## config.mk

```make
export PLATFORM = ihp-sg13g2
export DESIGN_NAME = i2c_target_flat
export DESIGN_NICKNAME = d
export VERILOG_FILES = /design/src/rtl/i2c_pkg.sv /design/src/rtl/i2c_target_if.sv /design/src/rtl/i2c_line_sync.sv /design/src/rtl/i2c_target.sv /design/src/flat_wrapper.sv
export SDC_FILE = /design/constraint.sdc
export NUM_CORES = 1
export LEC_CHECK = 0
export BUFFER_PORTS_ARGS = -buffer_cell sg13g2_buf_2
export CAP_MARGIN = 20
export CORE_UTILIZATION = 60
export DETAILED_ROUTE_END_ITERATION = 8
export HOLD_SLACK_MARGIN = 0.15
export PLACE_DENSITY_LB_ADDON = 0.3
export SLEW_MARGIN = 15
export SYNTH_ARGS = -nofsm -noshare
export SYNTH_HDL_FRONTEND = slang
export SYNTH_SLANG_ARGS = --single-unit
```

## constraint.sdc

```tcl
create_clock -name clk -period 2 [get_ports clk]
set_input_delay 0.2 -clock clk [delete_from_list [all_inputs] [get_ports clk]]
set_output_delay 0.2 -clock clk [all_outputs]
set_load 0.03 [all_outputs]
```

## src/rtl/i2c_pkg.sv

```systemverilog
// Shared types and constants for the byte-level I2C target.
package i2c_pkg;

  localparam int unsigned I2C_BYTE_W = 8;
  localparam int unsigned I2C_ADDR_W = 7;
  localparam int unsigned I2C_CNT_W  = 3;

  localparam logic I2C_ACK     = 1'b0;
  localparam logic I2C_NACK    = 1'b1;
  localparam logic I2C_RW_READ = 1'b1;

  typedef enum logic [2:0] {
    ST_IDLE,
    ST_ADDR,
    ST_ADDR_ACK,
    ST_WRITE,
    ST_WR_ACK,
    ST_READ,
    ST_RD_ACK,
    ST_WAIT_STOP
  } i2c_tgt_state_t;

endpackage

```

## src/rtl/i2c_target_if.sv

```systemverilog
// Bus lines and client handshake of the I2C target.
interface i2c_target_if;
  import i2c_pkg::*;

  logic                  scl_i;
  logic                  sda_i;
  logic                  sda_oe;
  logic [I2C_BYTE_W-1:0] rx_data;
  logic                  rx_valid;
  logic [I2C_BYTE_W-1:0] tx_data;
  logic                  tx_req;
  logic                  rw;
  logic                  busy;
  logic                  start_det;
  logic                  stop_det;

  modport slave (
    input  scl_i, sda_i, tx_data,
    output sda_oe, rx_data, rx_valid, tx_req, rw, busy, start_det, stop_det
  );

  modport master (
    output scl_i, sda_i, tx_data,
    input  sda_oe, rx_data, rx_valid, tx_req, rw, busy, start_det, stop_det
  );

endinterface

```

## src/rtl/i2c_line_sync.sv

```systemverilog
// Two-flop synchronizer for one open-drain line with registered level and edge flags.
module i2c_line_sync (
  input  logic clk,
  input  logic rst,
  input  logic line,
  output logic lvl,
  output logic rise,
  output logic fall
);

  logic [1:0] sync;

  // Reset to 1 so an idle bus produces no spurious edges.
  always_ff @(posedge clk) begin
    if (rst) begin
      sync <= 2'b11;
      lvl  <= 1'b1;
      rise <= 1'b0;
      fall <= 1'b0;
    end else begin
      sync <= {sync[0], line};
      lvl  <= sync[1];
      rise <= sync[1] & ~lvl;
      fall <= ~sync[1] & lvl;
    end
  end

endmodule

```

## src/rtl/i2c_target.sv

```systemverilog
// Byte-level I2C target: address match, ACK generation, write delivery and read fetch.
module i2c_target
  import i2c_pkg::*;
#(
  parameter logic [I2C_ADDR_W-1:0] ADDR = 7'h50
) (
  input  logic          clk,
  input  logic          rst,
  i2c_target_if.slave   bus
);

  logic scl_lvl, scl_rise, scl_fall;
  logic sda_lvl, sda_rise, sda_fall;

  i2c_line_sync u_scl (.clk(clk), .rst(rst), .line(bus.scl_i),
                       .lvl(scl_lvl), .rise(scl_rise), .fall(scl_fall));
  i2c_line_sync u_sda (.clk(clk), .rst(rst), .line(bus.sda_i),
                       .lvl(sda_lvl), .rise(sda_rise), .fall(sda_fall));

  i2c_tgt_state_t        state, state_nxt;
  logic [I2C_CNT_W-1:0]  bit_cnt, bit_cnt_nxt;
  logic [I2C_BYTE_W-1:0] shreg, shreg_nxt;
  logic                  phase, phase_nxt;
  logic                  lead, lead_nxt;
  logic                  sda_oe, sda_oe_nxt;
  logic [I2C_BYTE_W-1:0] rx_data, rx_data_nxt;
  logic                  rx_valid, rx_valid_nxt;
  logic                  tx_req, tx_req_nxt;
  logic                  rw, rw_nxt;
  logic                  busy, busy_nxt;
  logic                  start_det, start_det_nxt;
  logic                  stop_det, stop_det_nxt;

  logic                  bus_start, bus_stop, last_bit, addr_hit;
  logic [I2C_BYTE_W-1:0] byte_in;

  assign bus_start = sda_fall & scl_lvl;
  assign bus_stop  = sda_rise & scl_lvl;
  assign last_bit  = (bit_cnt == 3'd7);
  assign byte_in   = {shreg[I2C_BYTE_W-2:0], sda_lvl};
  assign addr_hit  = (byte_in[I2C_BYTE_W-1:1] == ADDR);

  always_ff @(posedge clk) begin
    if (rst) begin
      state     <= ST_IDLE;
      bit_cnt   <= '0;
      shreg     <= '0;
      phase     <= 1'b0;
      lead      <= 1'b0;
      sda_oe    <= 1'b0;
      rx_data   <= '0;
      rx_valid  <= 1'b0;
      tx_req    <= 1'b0;
      rw        <= 1'b0;
      busy      <= 1'b0;
      start_det <= 1'b0;
      stop_det  <= 1'b0;
    end else begin
      state     <= state_nxt;
      bit_cnt   <= bit_cnt_nxt;
      shreg     <= shreg_nxt;
      phase     <= phase_nxt;
      lead      <= lead_nxt;
      sda_oe    <= sda_oe_nxt;
      rx_data   <= rx_data_nxt;
      rx_valid  <= rx_valid_nxt;
      tx_req    <= tx_req_nxt;
      rw        <= rw_nxt;
      busy      <= busy_nxt;
      start_det <= start_det_nxt;
      stop_det  <= stop_det_nxt;
    end
  end

  // phase: second half of an ACK slot, or 8th read bit already clocked.
  always_comb begin
    state_nxt = state;
    if (bus_start) begin
      state_nxt = ST_ADDR;
    end else if (bus_stop) begin
      state_nxt = ST_IDLE;
    end else begin
      case (state)
        ST_ADDR:     if (scl_rise && last_bit) state_nxt = addr_hit ? ST_ADDR_ACK : ST_WAIT_STOP;
        ST_ADDR_ACK: if (scl_fall && phase) state_nxt = (rw == I2C_RW_READ) ? ST_READ : ST_WRITE;
        ST_WRITE:    if (scl_rise && last_bit) state_nxt = ST_WR_ACK;
        ST_WR_ACK:   if (scl_fall && phase) state_nxt = ST_WRITE;
        ST_READ:     if (!tx_req && scl_fall && phase) state_nxt = ST_RD_ACK;
        ST_RD_ACK:   if (scl_rise) state_nxt = (sda_lvl == I2C_ACK) ? ST_READ : ST_WAIT_STOP;
        default:     state_nxt = state;
      endcase
    end
  end

  always_comb begin
    bit_cnt_nxt   = bit_cnt;
    shreg_nxt     = shreg;
    phase_nxt     = phase;
    lead_nxt      = lead;
    sda_oe_nxt    = sda_oe;
    rx_data_nxt   = rx_data;
    rx_valid_nxt  = 1'b0;
    tx_req_nxt    = 1'b0;
    rw_nxt        = rw;
    busy_nxt      = busy;
    start_det_nxt = 1'b0;
    stop_det_nxt  = 1'b0;
    if (bus_start || bus_stop) begin
      sda_oe_nxt    = 1'b0;
      busy_nxt      = 1'b0;
      bit_cnt_nxt   = '0;
      phase_nxt     = 1'b0;
      lead_nxt      = 1'b0;
      start_det_nxt = bus_start;
      stop_det_nxt  = bus_stop;
    end else begin
      case (state)
        ST_ADDR: if (scl_rise) begin
          shreg_nxt   = byte_in;
          bit_cnt_nxt = bit_cnt + 3'(1);
          if (last_bit && addr_hit) begin
            rw_nxt   = byte_in[0];
            busy_nxt = 1'b1;
          end
        end
        ST_ADDR_ACK, ST_WR_ACK: if (scl_fall) begin
          phase_nxt  = ~phase;
          sda_oe_nxt = ~phase;
          if (phase && state == ST_ADDR_ACK && rw == I2C_RW_READ) begin
            tx_req_nxt = 1'b1;
            lead_nxt   = 1'b1;
          end
        end
        ST_WRITE: if (scl_rise) begin
          shreg_nxt   = byte_in;
          bit_cnt_nxt = bit_cnt + 3'(1);
          if (last_bit) begin
            rx_data_nxt  = byte_in;
            rx_valid_nxt = 1'b1;
          end
        end
        ST_READ: begin
          // After the address ACK the first bit must go out in the same SCL-low phase.
          if (tx_req) begin
            if (lead) begin
              sda_oe_nxt = ~bus.tx_data[I2C_BYTE_W-1];
              shreg_nxt  = {bus.tx_data[I2C_BYTE_W-2:0], 1'b0};
              lead_nxt   = 1'b0;
            end else begin
              shreg_nxt = bus.tx_data;
            end
          end else if (scl_rise) begin
            bit_cnt_nxt = bit_cnt + 3'(1);
            if (last_bit) phase_nxt = 1'b1;
          end else if (scl_fall) begin
            if (phase) begin
              sda_oe_nxt = 1'b0;
              phase_nxt  = 1'b0;
            end else begin
              sda_oe_nxt = ~shreg[I2C_BYTE_W-1];
              shreg_nxt  = {shreg[I2C_BYTE_W-2:0], 1'b0};
            end
          end
        end
        ST_RD_ACK: if (scl_rise) begin
          if (sda_lvl == I2C_ACK) tx_req_nxt = 1'b1;
          else                    busy_nxt   = 1'b0;
        end
        default: ;
      endcase
    end
  end

  assign bus.sda_oe    = sda_oe;
  assign bus.rx_data   = rx_data;
  assign bus.rx_valid  = rx_valid;
  assign bus.tx_req    = tx_req;
  assign bus.rw        = rw;
  assign bus.busy      = busy;
  assign bus.start_det = start_det;
  assign bus.stop_det  = stop_det;

endmodule

```

## src/flat_wrapper.sv

```systemverilog
// flat-port wrapper written by rule: the top's interface ports become plain ports
module i2c_target_flat import i2c_pkg::*;
#(
  parameter logic [I2C_ADDR_W-1:0] ADDR = 7'h50
)
  (clk, rst, bus_scl_i, bus_sda_i, bus_tx_data, bus_sda_oe, bus_rx_data, bus_rx_valid, bus_tx_req, bus_rw, bus_busy, bus_start_det, bus_stop_det);
  i2c_target_if bus_i ();
  input  logic clk;
  input  logic rst;
  input wire logic [$bits(bus_i.scl_i)-1:0] bus_scl_i;
  input wire logic [$bits(bus_i.sda_i)-1:0] bus_sda_i;
  input wire logic [$bits(bus_i.tx_data)-1:0] bus_tx_data;
  output wire logic [$bits(bus_i.sda_oe)-1:0] bus_sda_oe;
  output wire logic [$bits(bus_i.rx_data)-1:0] bus_rx_data;
  output wire logic [$bits(bus_i.rx_valid)-1:0] bus_rx_valid;
  output wire logic [$bits(bus_i.tx_req)-1:0] bus_tx_req;
  output wire logic [$bits(bus_i.rw)-1:0] bus_rw;
  output wire logic [$bits(bus_i.busy)-1:0] bus_busy;
  output wire logic [$bits(bus_i.start_det)-1:0] bus_start_det;
  output wire logic [$bits(bus_i.stop_det)-1:0] bus_stop_det;
  assign bus_i.scl_i = bus_scl_i;
  assign bus_i.sda_i = bus_sda_i;
  assign bus_i.tx_data = bus_tx_data;
  assign bus_sda_oe = bus_i.sda_oe;
  assign bus_rx_data = bus_i.rx_data;
  assign bus_rx_valid = bus_i.rx_valid;
  assign bus_tx_req = bus_i.tx_req;
  assign bus_rw = bus_i.rw;
  assign bus_busy = bus_i.busy;
  assign bus_start_det = bus_i.start_det;
  assign bus_stop_det = bus_i.stop_det;
  i2c_target #(.ADDR(ADDR)) u_core (.clk(clk), .rst(rst), .bus(bus_i));
endmodule
```

==> summary.txt, run 1 <==
Outcome
  – Status: completed

Setup path
  – Critical-path cell list: buf_1, nor2b_1, a21oi_1, a22oi_1, nand2b_1, a221oi_1
  – Crit Path Class: flip-flop to flip-flop
  – Startpoint Class: flip-flop
  – Crit path DAT: ~1400 ps
  – R2R Path Start: u_core.state[1]
  – Reg2reg path depth: 6
  – RR Endpoint: u_core.state[2]
  – Max FO, Critical Path: 7
  – Reg2Reg Setup Slack: around 660 ps
  – Kind of cell adding the most delay to the critical path: compound AO/OA/AOI/OAI gates
  – CP endpoint kind: flip-flop
  – Worst path bufs/invs: 1
  – Critical path depth: 6
  – Worst path max stage delay: roughly 230 ps
  – WP data required: between 2000 and 2500 ps
  – Setup crit start: u_core.state[1]
  – Critical-path top delay cell: dfrbpq_1
  – CP Capture Point: u_core.state[2]

Yosys
  – Post-Syn Area per Cell: about 17 um2
  – Sequential area share after synthesis: 0.512
  – Top cell type's share of synthesized area: 0.512
  – Post-synthesis register bit count: 41
  – Mapped Area: between 0.003 and 0.004 mm2
  – Yosys warnings: 1
  – Synth cell types: 33
  – Cell taking the most area after synthesis: dfrbpq_1
  – Syn Inst Count: 229
  – Synth area leaders: dfrbpq_1, mux2_1, a21oi_1

Clocking
  – H-tree Lvls: 3
  – TritonCTS clock tree: built
  – # hold bufs at CTS: 2
  – CTS Root Cell: buf_4
  – Clock buffer count from CTS: 9
  – Worst-path clk slew: approximately 40 ps
  – Setup Buffers After CTS: 0
  – Worst-Skew Late Latency: around 230 ps
  – CTS resizes: 0
  – Clock Sinks: 41
  – CTS Buffer Depth: 2

Global routing
  – First-pass GRT wire length: 10,800 um
  – Congestion Overflow GR: 0
  – Vias in the first global route: between 1,500 and 2,000
  – Largest net degree at the start of global routing: 9
  – Total track usage: 0.0707
  – Initial antenna violation count: 0

Drt
  – Drt wl/cell: slightly above 20 um
  – Vias: roughly 1,700
  – WL Metal4: approximately 240 um
  – Metal3 routed WL: around 2500 um
  – DRT Wirelength: 6440 um
  – Remaining DRCs: 0
  – Number of vias per cell: about 5.5
  – DR iter-0 viols: around 110
  – First-pass DRT Iterations: 4
  – Max Used Layer: Metal4
  – Routed Antenna Nets: 0
  – WL Metal2: around 3700 um

Die
  – Initial Utilization: 0.617
  – Core outline area: between 0.006 and 0.007 mm2
  – Die footprint: roughly 0.013 mm2
  – Rows: 21
  – Tap cells: 0
  – Die Y: about 120 um
  – IO Pins: 27
  – Die width: approximately 120 um

Layout
  – Commonest cells after routing, fill and taps aside: dfrbpq_1, tiehi, buf_2, a21oi_1, nand2_1
  – Antenna diode count: 0
  – Share of cells above drive strength 1: 0.134
  – Post-route cell area: about 0.0046 mm2
  – Area added between synthesis and finish: 17.7%
  – Final Net Count: 320

Job
  – Max_cap viols: 0

STA
  – Slew Limit Fails: 0
  – Max-fanout violation count: 0
  – Minimum clock period: between 1000 and 1500 ps
  – Clock Skew: 6.00 ps
  – Slew margin rel.: 0.872
  – Final TNS setup: 0 ps
  – RSZ-0062 raised after global routing: no
  – Setup Viol. Count Final: 0
  – Period utilisation layout: 0.669
  – Final Hold Fails: 0
  – F_max: around 0.75 GHz
  – Slew @ Worst Pin: between 300 and 400 ps

Placed design
  – GPL Wtd Cong: about 0.46
  – Number of port buffers: 26
  – Hpwl dp: around 5000 um
  – Area after DPL: 0.00442 mm2

Power and ir drop
  – P_leak: between 100 and 150 nW
  – Maximum VDD drop: ~0.0044 V
  – Switching fraction of total power: 0.146
  – Reg power frac: 0.728
  – Net Sw Power: between 0.2 and 0.25 mW
  – Power density cells: approximately 330 mW/mm2
  – Logic gate share of total power: 0.033
  – Clk pwr share: 0.239
  – Internal power: about 1.3 mW

Hold path
  – Hold WC Path Type: input pin to flip-flop
## registers in the layout (all words and copies together), names as in the netlist, 2 cells and up
register / flops
u_core.u_sda.sync: 2
u_core.bus.rx_data: 8
u_core.bit_cnt: 3
u_core.shreg: 8
u_core.state: 3
u_core.u_scl.sync: 2
## stage by stage
step	hold slack (ps)	util	worst slack (ps)	total power, mW	std cells
2_1_floorplan	246	-	971	1.15	269
3_3_place_gp	252	0.694	812	1.16	295
3_5_place_dp	254	0.694	735	1.16	295
4_1_cts	201	0.726	713	1.53	313
5_1_grt	200	0.726	577	1.57	313
6_report	207	0.726	661	1.52	313
## synth_stat cells (all sizes together)
master  count
and3        4
mux2       20
o21ai      15
and4        2
dfrbpq     41
nor2       11
and2        5
inv        10
nand3b      2
tiehi       1
a221oi      3
xor2        2
xnor2       1
nand2      22
nor2b      12
nor3        6
nand3      10
or2         8
nand4       2
nor4        3
a21oi      24
buf        12
a22oi       3
a21o        2
nand2b      8
## metal layers
metal	GRT usage	vias up
Metal5	0	-
Metal2	0.199	758
Metal3	0.0974	37
Metal4	0	0
Metal1	-	939
## layout make-up
| cell class | count | area [um2] |
|---|---|---|
| flip-flops and latches | 41 | 2010 |
| clock inverters | 7 | 38.1 |
| tie cells | 41 | 298 |
| inverters | 10 | 54.4 |
| clock buffers | 9 | 131 |
| fillers | 294 | 1740 |
| repair buffers | 40 | 356 |
| multi-input cells | 165 | 1730 |
## logic make-up after synthesis
kind of cell | after synthesis | synth area share
AND/OR/NAND/NOR | 95 | 0.220
multiplexers | 20 | 0.0938
other | 1 | 0.00185
XOR/XNOR | 3 | 0.0111
flip-flops | 41 | 0.512
buffers and inverters | 22 | 0.0448
AO/OA/AOI/OAI | 47 | 0.117
## power groups by stage
| stage | registers [mW] | clock network [mW] | logic (mW) |
|---|---|---|---|
| final | 1.10 | 0.363 | 0.0493 |
| after global routing | 1.10 | 0.408 | 0.0564 |
| after detailed placement | 1.12 | 0 | 0.0452 |
| after CTS | 1.10 | 0.374 | 0.0477 |
| after floorplan | 1.12 | 0 | 0.0296 |
| after global placement | 1.12 | 0 | 0.0444 |
## worst min path at each step
stage,end,depth (start not counted),startpoint
finish,u_core.bus.stop_det,3,rst
global route,u_core.bus.stop_det,3,rst
CTS,u_core.bus.stop_det,3,rst
detailed placement,u_core.u_sda.rise,2,u_core.u_sda.sync[1]
global placement,u_core.u_sda.rise,2,u_core.u_sda.sync[1]
floorplan,u_core.u_sda.rise,2,u_core.u_sda.sync[1]
## worst reg2reg max path, stage delays in order (launching register included)
cell and delay [ps]:
dfrbpq_1 230, buf_1 170, nor2b_1 220, a21oi_1 130
a22oi_1 190, nand2b_1 110, a221oi_1 150
(Power assumes the default switching activity.)
==> run 2: changes to the inputs <==
CORE_UTILIZATION = 58   (was 60)
clock period = 1.3 ns   (was 2 ns; I/O delays follow)
==> run 2 against run 1 <==
First-iteration DRC count up 12%. Flip-flop and latch count unchanged. Hold slack better by 41 ps. Clock power up 52%. Via count up 0.29%. Setup slack worse by 550 ps. Clock-buffer cell count unchanged. Global-route usage down 0.16 points. Critical path type unchanged. Critical endpoint is now u_core.bus.rx_data[3].
==> summary.txt, run 2 (same netlist as run 1, synthesis figures left out) <==
Layout
  – Layout Cells excl Fill: 317 (+1.3%)
  – Area added between synthesis and finish: 18.6%
  – Multi-input combinational cell area: 0.00173 mm2 (unchanged)
  – Commonest cells after routing, fill and taps aside: dfrbpq_1, tiehi, buf_2, a21oi_1, nand2_1
  – Fill count: 321 (+9.2%)
  – Register area: 0.00201 mm2 (unchanged)
  – Antenna diode count: 0 (unchanged)
  – Share of cells above drive strength 1: 0.132 (-0.00169)
  – Biggest regs: u_core.bus.rx_data: 8 flops, u_core.shreg: 8 flops
  – Post-route cell area: 0.00466 mm2 (+0.82%)
  – Final Net Count: 324 (+1.3%)
  – Util after Layout: 0.719 (-0.00693)

Setup path
  – Crit-path most repeated cell: and3_1
  – Crit Path Class: flip-flop to flip-flop
  – Startpoint Class: flip-flop
  – Critical-path cell list: and3_1, nor2b_1, and3_1, nand2_1, a21oi_1
  – Critical-path top delay cell: and3_1
  – Worst path max stage delay: 260 ps (+30 ps)
  – CP endpoint kind: flip-flop
  – Max FO, Critical Path: 8 (+1)
  – Crit path DAT: 1280 ps (-150 ps)
  – WP data required: 1400 ps (-690 ps)

Clocking
  – Worst-Skew Late Latency: 220 ps (about the same)
  – TritonCTS clock tree: built
  – Clock buffer count from CTS: 9 (unchanged)
  – CTS resizes: 0 (unchanged)
  – CTS Buffer Depth: 2 (unchanged)
  – Setup Buffers After CTS: 0 (unchanged)
  – CTS Root Cell: buf_4
  – Clock Sinks: 41 (unchanged)
  – H-tree Lvls: 3 (unchanged)
  – Worst-path clk slew: 40 ps (about the same)

Drt
  – First-pass DRT Iterations: 4 (unchanged)
  – Vias: 1,739 (+0.29%)
  – Number of vias per cell: 5.49 (-0.98%)
  – Drt wl/cell: 20.1 um (-2.1%)
  – DRT Wirelength: 6390 um (-0.85%)
  – Routed Antenna Nets: 0 (unchanged)
  – Remaining DRCs: 0 (unchanged)
  – DR iter-0 viols: 128 (+12%)

Hold path
  – Hold WC Path Type: input pin to flip-flop

Die
  – Initial Utilization: 0.606 (-0.0109)
  – Tap cells: 0 (unchanged)
  – Die Y: 117 um (+1.2%)
  – Die width: 117 um (+1.2%)
  – Core outline area: 0.00648 mm2 (+1.8%)
  – Die footprint: 0.0138 mm2 (+2.4%)
  – IO Pins: 27 (unchanged)
  – Rows: 21 (unchanged)

STA
  – Period utilisation layout: 0.913 (+0.243)
  – Clock Skew: 2.61 ps (-3.38 ps)
  – Minimum clock period: 1190 ps (-153 ps)
  – Final Hold Slack: 248 ps (+41.3 ps)
  – Final WS setup: 114 ps (-547 ps)
  – RSZ-0062 raised after global routing: no
  – Max-fanout violation count: 0 (unchanged)
  – Slew margin rel.: 0.892 (+0.0199)
  – Setup Viol. Count Final: 0 (unchanged)
  – Final Hold Fails: 0 (unchanged)
  – F_max: 0.843 GHz (+13%)
  – Final TNS setup: 0 ps (unchanged)
  – Slew @ Worst Pin: 271 ps (-49.9 ps)
  – Slew Limit Fails: 0 (unchanged)

Global routing
  – Total track usage: 0.0691 (-0.00161)
  – Congestion Overflow GR: 0 (unchanged)
  – Vias in the first global route: 1,792 (+0.73%)
  – Initial antenna violation count: 0 (unchanged)
  – Largest net degree at the start of global routing: 9 (unchanged)
  – First-pass GRT wire length: 10,800 um (+0.27%)

Placed design
  – Number of port buffers: 26 (unchanged)
  – Dpl ws: 155 ps (-580 ps)
  – Placed insts: 298 (+1.0%)
  – GPL Wtd Cong: 0.463 (+1.0%)
  – Hpwl dp: 5080 um (+3.2%)
  – Area after DPL: 0.00444 mm2 (+0.49%)

Power and ir drop
  – Maximum VDD drop: 0.00392 V (-11%)
  – Final Power: 2.33 mW (+54%)
  – P_leak: 133 nW (+2.4%)
  – Power density cells: 500 mW/mm2 (+52%)

Job
  – Max_cap viols: 0 (unchanged)

Outcome
  – Status: completed
run 2: cell count changes in the layout (fill, tap and decap cells not counted), sizes merged:
cell         change
dlygate4sd3      +1
buf              +3
run 2: what timing repair did:
item / 4_1_cts / 5_1_grt
hold buffers: 3 / 0
setup endpoints to repair: 0 / 0
hold endpoints to repair: 3 / 0
run 2: metal layers:
| layer | vias to the layer above | GRT usage | routed length (um) |
|---|---|---|---|
| Metal1 | 953 | - | - |
| Metal2 | 758 | 0.187 | 3540 |
| Metal3 | 28 | 0.100 | 2650 |
| Metal4 | 0 | 0 | 187 |
| Metal5 | - | 0 | 0 |
run 2: layout make-up:
class / count / share of cell area
tie: 41 / 0.0639
clock inverter: 7 / 0.00818
sequential: 41 / 0.431
clock buffer: 9 / 0.0280
multi-input combinational: 165 / 0.372
timing repair buffer: 44 / 0.0845
inverter: 10 / 0.0117
run 2: worst max-delay path, delay by kind of cell (launching register included):
kind	cells	cell delay, ps
AO/OA/AOI/OAI	1	80
flip-flops	1	210
AND/OR/NAND/NOR	4	770
run 2: where the power goes:
group	internal [mW]	switching, mW
clock network	0.270	0.282
registers	1.70	0.00418
logic	0.0307	0.0482
total	2.00	0.334
run 2: worst paths after layout:
check                                           from                    end  slack [ps]  cells after the start
worst max-delay path               u_core.bit_cnt[1]  u_core.bus.rx_data[3]         110                      5
worst min-delay path                  bus_tx_data[0]        u_core.shreg[0]         250                      4
worst max register to register     u_core.bit_cnt[1]  u_core.bus.rx_data[3]         110                      5
worst min register to register  u_core.u_sda.sync[1]      u_core.u_sda.rise         270                      2
==> run 3: changes to the inputs <==
RECOVER_POWER = 100   (was not set)
==> run 3 against run 2 <==
First-iteration DRC count down 7.8%. Sequential share of layout area is 0.27 points higher. Combinational power down 0.6%. Register-to-register slack about the same. Setup slack gained 7.5 ps. Core utilization down 0.45 points. Clock-buffer cell count did not move. Clock skew hardly changed. Via count increased by 0.46%. Die area unchanged. Routed wire length up 0.27%. Fmax grew 0.63%. Critical path type unchanged. Largest power group unchanged.
==> summary.txt, run 3 (same netlist as run 1, synthesis figures left out) <==
Outcome
  – Status: completed

STA
  – Clock Skew: 2.82 ps (+0.202 ps)
  – Max-fanout violation count: 0 (unchanged)
  – Slew Limit Fails: 0 (unchanged)
  – Period utilisation layout: 0.907 (-0.00575)
  – Minimum clock period: 1180 ps (-7.48 ps)
  – Final TNS setup: 0 ps (unchanged)
  – Slew @ Worst Pin: 268 ps (-2.63 ps)
  – Setup Viol. Count Final: 0 (unchanged)
  – F_max: 0.848 GHz (+0.63%)
  – Slew margin rel.: 0.893 (+0.00105)
  – Final Hold Fails: 0 (unchanged)
  – RSZ-0062 raised after global routing: no

Placed design
  – Placed insts: 298 (unchanged)
  – Hpwl dp: 5080 um (unchanged)
  – GPL Wtd Cong: 0.463 (unchanged)
  – Number of port buffers: 26 (unchanged)

Setup path
  – Setup crit start: u_core.bit_cnt[1]
  – Reg2reg path depth: 6 (+1)
  – CP Capture Point: u_core.bus.rx_data[7]
  – WP data required: 1400 ps (about the same)
  – Reg2Reg Setup Slack: 120 ps (about the same)
  – Critical path depth: 6 (+1)
  – Crit Path Class: flip-flop to flip-flop
  – Worst path bufs/invs: 1 (+1)
  – R2R Path Start: u_core.bit_cnt[1]
  – Worst path max stage delay: 220 ps (-40 ps)
  – CP endpoint kind: flip-flop
  – Kind of cell adding the most delay to the critical path: simple AND/OR/NAND/NOR gates
  – Startpoint Class: flip-flop
  – Critical-path cell list: and3_1, nor2b_1, nand3_1, buf_1, nand2_1, a21oi_1
  – Crit path DAT: 1280 ps (about the same)
  – Max FO, Critical Path: 8 (unchanged)
  – Critical-path top delay cell: nor2b_1
  – RR Endpoint: u_core.bus.rx_data[7]

Drt
  – Vias: 1,747 (+0.46%)
  – Drt wl/cell: 20.2 um (+0.27%)
  – Number of vias per cell: 5.51 (+0.46%)
  – DRT Wirelength: 6400 um (+0.27%)
  – First-pass DRT Iterations: 4 (unchanged)
  – Remaining DRCs: 0 (unchanged)
  – WL Metal4: 152 um (-19%)
  – DR iter-0 viols: 118 (-7.8%)
  – Metal3 routed WL: 2700 um (+1.8%)
  – WL Metal2: 3550 um (+0.14%)
  – Routed Antenna Nets: 0 (unchanged)

Power and ir drop
  – Maximum VDD drop: 0.00392 V (about the same)
  – P_leak: 132 nW (-0.46%)
  – Power density cells: 503 mW/mm2 (+0.60%)

Clocking
  – CTS Buffer Depth: 2 (unchanged)
  – Setup Buffers After CTS: 0 (unchanged)
  – H-tree Lvls: 3 (unchanged)
  – Clock Sinks: 41 (unchanged)
  – Worst-path clk slew: 40 ps (about the same)
  – CTS Root Cell: buf_4
  – # hold bufs at CTS: 3 (unchanged)
  – TritonCTS clock tree: built
  – Clock buffer count from CTS: 9 (unchanged)
  – Worst-Skew Late Latency: 220 ps (about the same)
  – CTS resizes: 0 (unchanged)

Global routing
  – Initial antenna violation count: 0 (unchanged)
  – Vias in the first global route: 1,792 (unchanged)
  – Total track usage: 0.0691 (unchanged)
  – Largest net degree at the start of global routing: 9 (unchanged)
  – Congestion Overflow GR: 0 (unchanged)
  – First-pass GRT wire length: 10,800 um (unchanged)

Layout
  – Final Net Count: 324 (unchanged)
  – Antenna diode count: 0 (unchanged)
  – Fill count: 329 (+2.5%)
  – Multi-input combinational cell area: 0.00173 mm2 (unchanged)
  – Share of cells above drive strength 1: 0.0820 (-0.0505)
  – Commonest cells after routing, fill and taps aside: dfrbpq_1, tiehi, buf_1, a21oi_1, nand2_1
  – Area added between synthesis and finish: 17.9%
  – Biggest regs: u_core.bus.rx_data: 8 flops, u_core.shreg: 8 flops
  – Register area: 0.00201 mm2 (unchanged)
  – Layout Cells excl Fill: 317 (unchanged)

Die
  – Tap cells: 0 (unchanged)
  – Die Y: 117 um (unchanged)
  – Die footprint: 0.0138 mm2 (unchanged)
  – Die width: 117 um (unchanged)
  – Initial Utilization: 0.606 (unchanged)
  – Core outline area: 0.00648 mm2 (unchanged)
  – Rows: 21 (unchanged)
  – IO Pins: 27 (unchanged)

Job
  – Max_cap viols: 0 (unchanged)

Hold path
  – Hold WC Path Type: input pin to flip-flop
## run 3: worst min-delay path: stages
cell	delay (ps)
buf_2	70
and4_1	90
nor4_1	100
nor3_1	60
## run 3: cell type report
class,instances,share of cell area
Multi-Input combinational cell,165,0.375
Clock inverter,7,0.00823
Sequential cell,41,0.434
Tie cell,41,0.0643
Inverter,10,0.0118
Clock buffer,9,0.0282
Timing Repair Buffer,44,0.0788
## run 3: worst min path at each step
stage / from / to / cells after the start
2_1_floorplan: bus_scl_i / u_core.u_scl.sync[0] / 1
3_3_place_gp: u_core.u_sda.sync[1] / u_core.u_sda.rise / 2
3_5_place_dp: u_core.u_sda.sync[1] / u_core.u_sda.rise / 2
4_1_cts: bus_tx_data[0] / u_core.shreg[0] / 4
5_1_grt: bus_tx_data[0] / u_core.shreg[0] / 4
6_report: bus_tx_data[0] / u_core.shreg[0] / 4
## run 3: power breakdown
| part | internal [mW] | switching [mW] |
|---|---|---|
| combinational | 0.0302 | 0.0482 |
| clock | 0.270 | 0.282 |
| sequential | 1.70 | 0.00418 |
## run 3: stage by stage
stage	util	hold WS (ps)	cell area [um2]	setup slack [ps]	total power, mW
floorplan	-	235	4220	271	1.77
global placement	0.685	252	4440	192	1.79
detailed placement	0.685	255	4440	155	1.79
CTS	0.719	238	4660	134	2.34
global route	0.715	258	4630	28.3	2.40
finish	0.715	248	4630	121	2.33
## run 3: routing by layer
layer   up-vias  share of wire  GRT usage
Metal1      953              -          -
Metal2      770           0.55      0.187
Metal3       24           0.42      0.100
Metal4        0          0.024          0
Metal5        -              0          0
